### src/rtl/rrc_pulse_shaper_pkg.sv
// Shared 16-QAM transmit constants and the RRC tap table used by the shaper,
// the upsampler and the golden model.
package rrc_pulse_shaper_pkg;

   localparam int NTAPS         = 33;
   localparam int IW            = 4;
   localparam int CW            = 10;
   localparam int OW            = 12;
   localparam int SPS           = 11;
   localparam int OUT_SHIFT_DEF = 2;

   localparam int TREE_LVLS = $clog2(NTAPS);
   localparam int AW        = IW + CW + TREE_LVLS;
   localparam int LATENCY   = TREE_LVLS + 3;

   typedef logic signed [CW-1:0] coef_t;

   // Symmetric taps, center (index 16) at full scale.
   localparam coef_t RRC_COEF [NTAPS] = '{
      -10'sd20, -10'sd28, -10'sd32, -10'sd30, -10'sd22, -10'sd8,
       10'sd12,  10'sd38,  10'sd70,  10'sd108, 10'sd150, 10'sd196,
       10'sd264, 10'sd330, 10'sd400, 10'sd460, 10'sd511,
       10'sd460, 10'sd400, 10'sd330, 10'sd264, 10'sd196, 10'sd150,
       10'sd108, 10'sd70,  10'sd38,  10'sd12, -10'sd8,  -10'sd22,
      -10'sd30, -10'sd32, -10'sd28, -10'sd20
   };

   // Number of live nodes at a given adder-tree level (level 0 = products).
   function automatic int tree_cnt(input int lv);
      return (NTAPS + (1 << lv) - 1) >> lv;
   endfunction

endpackage

### src/rtl/rrc_fir_channel.sv
// One pipelined RRC FIR channel: delay line, tap multipliers, registered
// pairwise adder tree, round-half-up shift and output saturation.
module rrc_fir_channel
   import rrc_pulse_shaper_pkg::*;
#(
   parameter int OUT_SHIFT = OUT_SHIFT_DEF
) (
   input  logic                 clk,
   input  logic                 reset,
   input  logic signed [IW-1:0] i_sample,
   output logic signed [OW-1:0] o_shaped
);

   localparam int PW   = IW + CW;
   localparam int RW   = AW + 1;
   localparam int RND  = (1 << OUT_SHIFT) >> 1;
   localparam int HALF = (NTAPS + 1) / 2;
   localparam logic signed [RW-1:0] SAT_HI = RW'((1 << (OW - 1)) - 1);
   localparam logic signed [RW-1:0] SAT_LO = RW'(-(1 << (OW - 1)));

   logic signed [IW-1:0] r_dl   [NTAPS];
   logic signed [PW-1:0] w_prod [NTAPS];
   // Extra column keeps the odd-pass-through index in range on every level.
   logic signed [AW-1:0] r_tree [TREE_LVLS+1][NTAPS+1];
   logic signed [RW-1:0] w_rnd;
   logic signed [RW-1:0] r_rnd;
   logic signed [OW-1:0] w_sat;
   logic signed [OW-1:0] r_out;

   always_ff @(posedge clk or posedge reset) begin
      if (reset) begin
         for (int k = 0; k < NTAPS; k++) r_dl[k] <= '0;
      end else begin
         r_dl[0] <= i_sample;
         for (int k = 1; k < NTAPS; k++) r_dl[k] <= r_dl[k-1];
      end
   end

   always_comb begin
      for (int k = 0; k < NTAPS; k++) w_prod[k] = PW'(r_dl[k]) * PW'(RRC_COEF[k]);
   end

   always_ff @(posedge clk or posedge reset) begin
      if (reset) begin
         for (int lv = 0; lv <= TREE_LVLS; lv++)
            for (int j = 0; j <= NTAPS; j++) r_tree[lv][j] <= '0;
      end else begin
         for (int j = 0; j < NTAPS; j++) r_tree[0][j] <= AW'(w_prod[j]);
         for (int lv = 1; lv <= TREE_LVLS; lv++) begin
            for (int j = 0; j < HALF; j++) begin
               if (j < tree_cnt(lv)) begin
                  if (2*j + 1 < tree_cnt(lv - 1))
                     r_tree[lv][j] <= r_tree[lv-1][2*j] + r_tree[lv-1][2*j+1];
                  else
                     r_tree[lv][j] <= r_tree[lv-1][2*j];
               end
            end
         end
      end
   end

   assign w_rnd = (RW'(r_tree[TREE_LVLS][0]) + RW'(RND)) >>> OUT_SHIFT;

   always_comb begin
      w_sat = r_rnd[OW-1:0];
      if (r_rnd > SAT_HI)      w_sat = SAT_HI[OW-1:0];
      else if (r_rnd < SAT_LO) w_sat = SAT_LO[OW-1:0];
   end

   always_ff @(posedge clk or posedge reset) begin
      if (reset) begin
         r_rnd <= '0;
         r_out <= '0;
      end else begin
         r_rnd <= w_rnd;
         r_out <= w_sat;
      end
   end

   assign o_shaped = r_out;

endmodule

### src/rtl/rrc_pulse_shaper.sv
// Dual-channel (I/Q) RRC pulse shaper: two identical FIR channels plus the
// pipeline fill counter that qualifies the outputs.
module rrc_pulse_shaper
   import rrc_pulse_shaper_pkg::*;
#(
   parameter int OUT_SHIFT = OUT_SHIFT_DEF
) (
   input  logic                 clk,
   input  logic                 reset,
   input  logic signed [IW-1:0] iup,
   input  logic signed [IW-1:0] qup,
   output logic signed [OW-1:0] i_shaped,
   output logic signed [OW-1:0] q_shaped,
   output logic                 out_valid
);

   localparam int CNTW = $clog2(LATENCY + 1);

   logic [CNTW-1:0] r_fill;

   always_ff @(posedge clk or posedge reset) begin
      if (reset)                               r_fill <= '0;
      else if (r_fill != CNTW'(LATENCY))       r_fill <= r_fill + 1'b1;
   end

   assign out_valid = (r_fill == CNTW'(LATENCY));

   rrc_fir_channel #(.OUT_SHIFT(OUT_SHIFT)) u_i_ch (
      .clk      (clk),
      .reset    (reset),
      .i_sample (iup),
      .o_shaped (i_shaped)
   );

   rrc_fir_channel #(.OUT_SHIFT(OUT_SHIFT)) u_q_ch (
      .clk      (clk),
      .reset    (reset),
      .i_sample (qup),
      .o_shaped (q_shaped)
   );

endmodule
### config.mk
export PLATFORM = ihp-sg13g2
export DESIGN_NAME = rrc_pulse_shaper
export DESIGN_NICKNAME = d
export VERILOG_FILES = /design/src/rtl/rrc_pulse_shaper_pkg.sv /design/src/rtl/rrc_fir_channel.sv /design/src/rtl/rrc_pulse_shaper.sv
export SDC_FILE = /design/constraint.sdc
export NUM_CORES = 2
export LEC_CHECK = 0
export ABC_AREA = 1
export BUFFER_PORTS_ARGS = -buffer_cell sg13g2_buf_1
export CAP_MARGIN = 0
export CELL_PAD_IN_SITES_DETAIL_PLACEMENT = 1
export CELL_PAD_IN_SITES_GLOBAL_PLACEMENT = 2
export CORE_MARGIN = 24
export CORE_UTILIZATION = 40
export DETAILED_ROUTE_END_ITERATION = 10
export HOLD_SLACK_MARGIN = 0.08
export PLACE_DENSITY_LB_ADDON = 0.25
export SETUP_SLACK_MARGIN = 0.15
export SLEW_MARGIN = 25
export SYNTH_ARGS = -nofsm -noshare
export SYNTH_HDL_FRONTEND = slang
export SYNTH_SLANG_ARGS = --single-unit
### constraint.sdc
create_clock -name clk -period 47.2 [get_ports clk]
set_input_delay 7.08 -clock clk [delete_from_list [all_inputs] [get_ports clk]]
set_output_delay 7.08 -clock clk [all_outputs]
set_load 0.1 [all_outputs]
### ihp-sg13g2_excerpts/config.mk
# Excerpt of ihp-sg13g2/config.mk
# A value set with ?= is a default, which the design's own settings replace.
export DONT_USE_CELLS += \
sg13g2_lgcp_1 \
sg13g2_sighold \
sg13g2_slgcp_1 \
sg13g2_dfrbp_2
export CORE_MARGIN ?= 17.5
export PLACE_DENSITY ?= 0.65
export MIN_ROUTING_LAYER    ?= Metal2
export MAX_ROUTING_LAYER    ?= Metal5
### ihp-sg13g2_excerpts/tech.lef
# Excerpt of ihp-sg13g2/lef/sg13g2_tech.lef
LAYER Metal2
  TYPE ROUTING ;
  DIRECTION VERTICAL ;
  PITCH 0.48 ;
  WIDTH 0.20 ;
END Metal2
LAYER Metal3
  TYPE ROUTING ;
  DIRECTION HORIZONTAL ;
  PITCH 0.42 ;
  WIDTH 0.20 ;
END Metal3
LAYER Metal4
  TYPE ROUTING ;
  DIRECTION VERTICAL ;
  PITCH 0.48 ;
  WIDTH 0.20 ;
END Metal4
LAYER Metal5
  TYPE ROUTING ;
  DIRECTION HORIZONTAL ;
  PITCH 0.42 ;
  WIDTH 0.20 ;
END Metal5
# Excerpt of ihp-sg13g2/lef/sg13g2_stdcell.lef
SITE CoreSite
  CLASS CORE ;
  SIZE 0.48 BY 3.78 ;
END CoreSite
### ihp-sg13g2_excerpts/setRC.tcl
# Excerpt of ihp-sg13g2/setRC.tcl
# kohm/um and pF/um, for estimates until the routed wires are extracted.
set_layer_rc -layer Metal2 -resistance 2.53519E-03 -capacitance 1.69121E-04
set_layer_rc -layer Metal3 -resistance 1.54329E-03 -capacitance 1.82832E-04
set_layer_rc -layer Metal4 -resistance 6.31424E-04 -capacitance 1.66454E-04
set_layer_rc -layer Metal5 -resistance 6.84051E-04 -capacitance 8.57431E-05
set_wire_rc -signal -resistance 2.07259E-03 -capacitance 1.73072E-04
set_wire_rc -clock -resistance 2.48603E-03 -capacitance 1.44812E-04
### ihp-sg13g2_excerpts/cells.lib
/* An excerpt, not the whole library; the values are those that the flow read. Cells: for some kinds
   of gate, the type with the most instances after synthesis. Some cells of the worst setup path
   after synthesis are included. Delay tables are given for some arcs of that path. Other cells,
   attributes and tables are omitted. */
/* ihp-sg13g2/lib/sg13g2_stdcell_typ_1p20V_25C.lib */
library (sg13g2_stdcell_typ_1p20V_25C) {
  delay_model : table_lookup;
  capacitive_load_unit (1,pf);
  leakage_power_unit : "1pW";
  time_unit : "1ns";
  voltage_unit : "1V";
  nom_temperature : 25;
  nom_voltage : 1.2;
  operating_conditions (sg13g2_stdcell_typ_1p20V_25C) {
    process : 1;
    temperature : 25;
    voltage : 1.2;
  }
  lu_table_template (TIMING_DELAY_7x7ds1) {
    variable_1 : input_net_transition;
    variable_2 : total_output_net_capacitance;
  }
  cell (sg13g2_dfrbpq_1) {
    area : 48.9888;
    cell_leakage_power : 510.516;
    pin (Q) {
      direction : "output";
      function : "IQ";
      timing () {
        related_pin : "CLK";
        timing_sense : non_unate;
        timing_type : rising_edge;
        cell_rise (TIMING_DELAY_7x7ds1) {
          index_1 ("0.0186, 0.0966, 0.174, 0.3294, 0.6408, 1.263, 2.5074");
          index_2 ("0.001, 0.0234, 0.039, 0.0648, 0.108, 0.18, 0.3");
          values ( \
            "0.156312, 0.221556, 0.264872, 0.336742, 0.456284, 0.655461, 0.98727", \
            "0.193883, 0.259702, 0.303134, 0.374646, 0.494267, 0.693571, 1.02603", \
            "0.219552, 0.28525, 0.328671, 0.400172, 0.519756, 0.718981, 1.05283", \
            "0.258003, 0.323679, 0.367198, 0.438686, 0.558207, 0.75734, 1.0894", \
            "0.313349, 0.378983, 0.422406, 0.494019, 0.613563, 0.812697, 1.14462", \
            "0.389671, 0.455303, 0.498808, 0.570266, 0.689911, 0.889149, 1.22102", \
            "0.492522, 0.55849, 0.601935, 0.673454, 0.793027, 0.992345, 1.32417" \
          );
        }
      }
    }
    pin (CLK) {
      direction : "input";
      capacitance : 0.00276968;
    }
    pin (D) {
      direction : "input";
      capacitance : 0.00141962;
    }
    pin (RESET_B) {
      direction : "input";
      capacitance : 0.00508666;
    }
    ff (IQ,IQN) {
      clear : "RESET_B'";
      clocked_on : "CLK";
      next_state : "D";
    }
  }
  cell (sg13g2_inv_1) {
    area : 5.4432;
    pin (Y) {
      direction : "output";
      function : "!(A)";
      timing () {
        related_pin : "A";
        timing_sense : negative_unate;
        timing_type : combinational;
        cell_fall (TIMING_DELAY_7x7ds1) {
          index_1 ("0.0186, 0.0966, 0.174, 0.3294, 0.6408, 1.263, 2.5074");
          index_2 ("0.001, 0.0234, 0.039, 0.0648, 0.108, 0.18, 0.3");
          values ( \
            "0.0198838, 0.0721482, 0.106608, 0.163526, 0.258838, 0.417664, 0.68239", \
            "0.0396842, 0.11785, 0.155482, 0.21366, 0.309006, 0.467732, 0.732414", \
            "0.0504068, 0.151895, 0.196172, 0.259858, 0.357974, 0.517016, 0.781368", \
            "0.0639681, 0.20284, 0.259958, 0.33725, 0.447722, 0.613551, 0.87889", \
            "0.0825663, 0.278092, 0.355484, 0.457674, 0.59548, 0.788178, 1.07181", \
            "0.10692, 0.382434, 0.493138, 0.633677, 0.820791, 1.06594, 1.40599", \
            "0.138582, 0.518518, 0.678865, 0.883179, 1.1421, 1.4823, 1.92415" \
          );
        }
      }
    }
    pin (A) {
      direction : "input";
      capacitance : 0.00286745;
    }
  }
  cell (sg13g2_nand2_1) {
    area : 7.2576;
    cell_leakage_power : 81.2456;
    pin (Y) {
      direction : "output";
      function : "!(A*B)";
    }
    pin (A) {
      direction : "input";
      capacitance : 0.00288593;
    }
    pin (B) {
      direction : "input";
      capacitance : 0.00297812;
    }
  }
  cell (sg13g2_xor2_1) {
    area : 14.5152;
    cell_leakage_power : 184.817;
    pin (X) {
      direction : "output";
      function : "(A^B)";
    }
    pin (A) {
      direction : "input";
      capacitance : 0.00574527;
    }
    pin (B) {
      direction : "input";
      capacitance : 0.00513561;
    }
  }
}
## Word-level counts from Yosys, hierarchy flattened

Cells that the tools add are included.

- Register bits after elaboration: 2362
- Bits of input ports: 10

- Multiply operators: 58
- Equality and inequality tests: 2
- $lt $le $gt $ge: 4
- $add $sub $neg: 75
- Mux-type cells: 4

Operators by type and width:

| operator | number |
|---|---|
| adder 20 bit | 30 |
| multiplier 4 x 7 -> 11 bit (second input constant) | 12 |
| adder 14 x 14 -> 15 bit | 8 |
| multiplier 4 x 6 -> 10 bit (second input constant) | 12 |
| multiplier 4 x 8 -> 12 bit (second input constant) | 8 |
| multiplier 4 x 5 -> 9 bit (second input constant) | 8 |
| multiplier 4 x 4 -> 8 bit (second input constant) | 8 |
| adder 14 x 10 -> 15 bit | 4 |
| multiplier 4 x 9 -> 13 bit (second input constant) | 4 |
| two-way mux 12 bit | 4 |
| adder 10 x 10 -> 11 bit | 4 |
| negation 4 -> 11 bit | 4 |
| adder 20 x 3 -> 21 bit (second input constant) | 2 |
| adder 20 x 10 -> 20 bit | 2 |
| greater-than comparator 19 x 12 -> 1 bit (second input constant) | 2 |
| less-than comparator 19 x 12 -> 1 bit (second input constant) | 2 |
| negation 4 -> 9 bit | 4 |
| adder 10 x 14 -> 15 bit | 2 |
| adder 14 x 13 -> 15 bit | 2 |
| adder 9 x 14 -> 15 bit | 2 |
| adder 13 x 12 -> 14 bit | 2 |
| adder 13 x 13 -> 14 bit | 2 |
| multiplier 4 x 10 -> 14 bit (second input constant) | 2 |
| multiplier 4 x 3 -> 7 bit (second input constant) | 4 |
| other kinds (6) | 9 |

## Longest topological paths before layout

- Depth in word-level cells: 3
- Mapped depth: 26

## By module

From an unflattened synthesis, not the netlist that was laid out.

- Cells, all modules: 7320
- Area total of the unflattened synthesis: 136007.7 um2

By module, submodules not included:

| module | instances | cells each | area each (um2) |
|---|---|---|---|
| rrc_fir_channel | 2 | 3650 | 67830.6 |
| rrc_pulse_shaper | 1 | 20 | 346.6 |

## Least setup slack after synthesis

No wires, ideal clock.

- Kind: flip-flop to output port
- Start point: register r_fill[0]
- End point: output port out_valid
- Path buffers: 1
- Data arrival time: 1.244 ns
- Setup slack: 38.876 ns
- Cell stages (with the launch flop): 4
- Data required time: 40.120 ns
- Cells stage by stage: dfrbpq_1 -> buf_1 -> inv_1 -> nor3_1

- Cells in the longest elaborated chain, start to end: 1

Ends and longest elaborated chain:

| element | RTL line | text |
|---|---|---|
| start, declared | rrc_pulse_shaper.sv:19 | `logic [CNTW-1:0] r_fill;` |
| start signal, assigned | rrc_pulse_shaper.sv:23 | `else if (r_fill != CNTW'(LATENCY)) r_fill <= r_fill + 1'b1;` |
| equality test 4 bit | rrc_pulse_shaper.sv:26 | `assign out_valid = (r_fill == CNTW'(LATENCY));` |
| end, declared | rrc_pulse_shaper.sv:14 | `output logic out_valid` |

No other way between the ends.

## The excerpt's cells in the synthesized netlist

Instances and area:

| cell type | number | area of all instances (um2) |
|---|---|---|
| dfrbpq_1 | 1696 | 83085.0 |
| nand2_1 | 1375 | 9979.2 |
| xor2_1 | 775 | 11249.3 |
| inv_1 | 610 | 3320.4 |
| other types (30) | 2998 | 29756.4 |
| all cells | 7454 | 137390.3 |

## Worst setup path after synthesis, arc by arc

No wires, ideal clock.

- Kind: flip-flop to output port
- Launch clock arrival: 0.0000 ns

Arcs:

| cell type | pins | transitions | input slew (ns) | load (pF) | cell delay (ns) | output arrival (ns) |
|---|---|---|---|---|---|---|
| dfrbpq_1 | CLK->Q | rise->rise | 0.0000 | 0.0023 | 0.1511 | 0.1511 |
| buf_1 | A->X | rise->rise | 0.0221 | 0.0122 | 0.0839 | 0.2350 |
| inv_1 | A->Y | rise->fall | 0.0592 | 0.0030 | 0.0362 | 0.2712 |
| nor3_1 | A->Y | fall->rise | 0.0239 | 0.1030 | 0.9730 | 1.2442 |

- Data arrival time: 1.2442 ns
- Data required time: 40.1200 ns
- Setup slack: 38.8758 ns

==> results.cfg <==
[setup_path]
r2r_start = u_q_ch.r_tree[3261]
arrival_ps = 9650
worst_ep_required_time_ps = 47480
r2r-end = u_q_ch.r_tree[2655]
worst_setup_path_start_kind = input pin
r2r_slack_ps = 44980
endpoint_kind = asynchronous set/reset pin
critPathKind = in -> async
r2r_cells = 18
path_max_fanout = 8

[floorplan]
die_h_um = 634.1
die-area_um2 = 402000
fp.dieW_um = 634.1
std_cell_rows = 154
core_area_um2 = 340900
n_tap_cell = 0
num_io_pins = 35
initial_utilization = 0.4030

[cts]
cts.path.max_buffers = 4
cts_htree_levels = 5
clock-sinks = 1696
cts_resized = 0
cts_buffers = 261
clk-insertion-delay-late_ps = 470
clockRootBuffer = buf_16
cts_tree = built
cts_hold_buf = 0
clkTransAtPathRegs_ps = 20
cts_setup_buffers = 0

[pwr]
p_switching_w = 0.001168
ir_drop_mv = 1.032
p_per_area_nw_per_um2 = 33.03
pwr-share-seq = 0.532
internal-power_w = 0.003774
p_leak_nw = 12300
p_sw_frac = 0.2358
comb_power_share = 0.213
p_clk_frac = 0.255

[timing]
slew_viol_final = 0
hold_viol = 0
max_freq_mhz = 106.7
slew_headroom = 0.8295
setup_viol = 0
worst_pin_slew_ps = 427.5
grt_setup_unrepaired = false
setup_tns_ps = 0
fin_worst_skew_ps = 20.03
fin_crit_ps = 9370
timing.final.crit_share = 0.1985
drv_fanout = 1

[global_routing]
track_usage = 0.06317
grt_max_degree = 17
grt_pass1_wl_um = 317700
grt_pass1_vias = 50030
grt_overflow = 0
antenna_found_initial = 0

[route]
drt_pass1_iterations = 5
drtIter0Drc = 1356
drc = 0
num_vias = 45320
final_antenna_net_count = 0
viasPerCell = 5.803
wl_per_cell_um = 25.37
wl_um = 198100

[yosys]
synth_simple_gate_area_frac = 0.1557
syn_area_um2 = 137400
yosysUniqueCellTypes = 34
synth-main-ff-cell = dfrbpq_1
yosys_warnings = 1
synth_comb_area_leader = simple AND/OR/NAND/NOR gates
synth_compound_area_frac = 0.06474
avgSynthCellArea_um2 = 18.43
yosysTopAreaCellShare = 0.6047
synth_seq_cells = 1696
synth_nets = 7464
yosys-mux-area-fraction = 0
synth_top_cell_by_area = dfrbpq_1
yosys-top-cells-area = dfrbpq_1 (60%), xor2_1 (8.2%), nand2_1 (7.3%), xnor2_1 (5.1%), o21ai_1 (3.0%)
synth-seq-area-share = 0.6047
synthXorXnorAreaFrac = 0.1327
synthCells = 7454

[cells_and_area]
layout_commonest_cell = dfrbpq_1
fin_area_um2 = 150000
final-seq-area_um2 = 83090
final_cells = 7809
final_nets = 7809
fillCellCount = 21800
final_cell_mix = dfrbpq_1 (1,696), nand2_1 (1,375), xor2_1 (775)
multi_input_area_um2 = 48520
antennaDiodeCount = 0
layout-drive-gt1-share = 0.05609
fin_util = 0.4400
syn_to_final_growth_pct = 9.181

[worst_hold_path]
hold_class = reg -> reg
hp-start = u_q_ch.r_tree[3228]
whs_path_depth = 0
whs_endpoint = u_q_ch.r_tree[2628]

[placement]
port_buffers = 34
dpl_cell_area_um2 = 137600
place_congestion = 0.4339
dp_hpwl_um = 152800
dp_cells = 7536

[outcome]
status = finished with violations
violations = fanout limit

[job]
cap_viol_max_count = 0
-- area by class of cell --
| type | instances | area share |
|---|---|---|
| clock buffers | 273 | 0.08255 |
| inverters | 612 | 0.02223 |
| multi-input cells | 4859 | 0.3235 |
| flip-flops and latches | 1696 | 0.5539 |
| repair buffers | 369 | 0.01785 |
-- kinds of logic (layout without fill, tap and decap cells) --
| family | Yosys count | in the layout |
|---|---|---|
| DFF | 1696 | 1696 |
| buffers and inverters | 899 | 1254 |
| and+or+nand+nor | 2687 | 2687 |
| AOI/OAI and AO/OA | 916 | 916 |
| xor gates and xnor gates | 1256 | 1256 |
-- stage by stage --
stage | power, W | hold slack (ps) | worst slack, ps
2_1_floorplan | 0.003697 | 183.6 | 11560
3_3_place_gp | 0.003717 | 184.9 | 37310
3_5_place_dp | 0.003731 | 184.8 | 37200
4_1_cts | 0.005005 | 186.0 | 37870
5_1_grt | 0.005207 | 192.2 | 37670
6_report | 0.004954 | 190.8 | 37830
-- power by group through the flow --
| stage | clock (W) | sequential (W) | combinational (W) |
|---|---|---|---|
| after floorplan | 0 | 0.00287 | 0.000824 |
| after global placement | 0 | 0.00266 | 0.00106 |
| after detailed placement | 0 | 0.00266 | 0.00107 |
| after CTS | 0.00127 | 0.00265 | 0.00108 |
| after global routing | 0.00133 | 0.00267 | 0.00121 |
| final | 0.00126 | 0.00264 | 0.00106 |
-- per-layer routing --
metal | share of wire | track usage | wire, µm | vias up
Metal5 | 0 | 0 | 0 | -
Metal4 | 0.0024 | 0 | 485 | 0
Metal3 | 0.45 | 0.1074 | 89770 | 99
Metal2 | 0.54 | 0.1487 | 107900 | 19890
Metal1 | - | - | - | 25330
-- flip-flops by register name (all words and copies together) (netlist names) --
register         cells
r_fill               4
u_q_ch.o_shaped     12
u_i_ch.r_tree      707
u_i_ch.o_shaped     12
u_q_ch.r_dl        108
u_i_ch.r_dl        108
u_q_ch.r_rnd        19
u_i_ch.r_rnd        19
u_q_ch.r_tree      707
-- worst max-delay path: stages --
cell and delay [ps]:
buf_1 50, inv_1 190, buf_1 270, buf_1 240, buf_1 220, buf_1 250, buf_1 220, buf_1 210
buf_1 210, buf_1 220, buf_1 220, buf_1 240
-- how the worst max path moves through the flow --
stage | from | endpoint | slack, ps | cells past startpoint
3_3_place_gp | reset | u_i_ch.r_tree[3785] | 37310 | 12
6_report | reset | u_i_ch.r_tree[3784] | 37830 | 12
2_1_floorplan | reset | r_fill[0] | 11560 | 1
4_1_cts | reset | u_i_ch.r_tree[3785] | 37870 | 12
3_5_place_dp | reset | u_i_ch.r_tree[3785] | 37200 | 12
5_1_grt | reset | u_i_ch.r_tree[3785] | 37670 | 12
-- synthesized netlist by cell type (19+ instances only) --
master / n
nand2_1: 1375
and2_1: 74
inv_1: 610
nand2b_1: 146
nor2b_1: 149
or2_1: 121
buf_1: 242
a22oi_1: 41
a21oi_1: 297
o21ai_1: 457
nand3_1: 191
dfrbpq_1: 1696
a21oi_2: 36
xnor2_1: 481
nand2_2: 109
xor2_1: 775
a21o_1: 81
nor3_1: 19
nor2_1: 459
No activity file was read; power rests on OpenSTA's default activity.
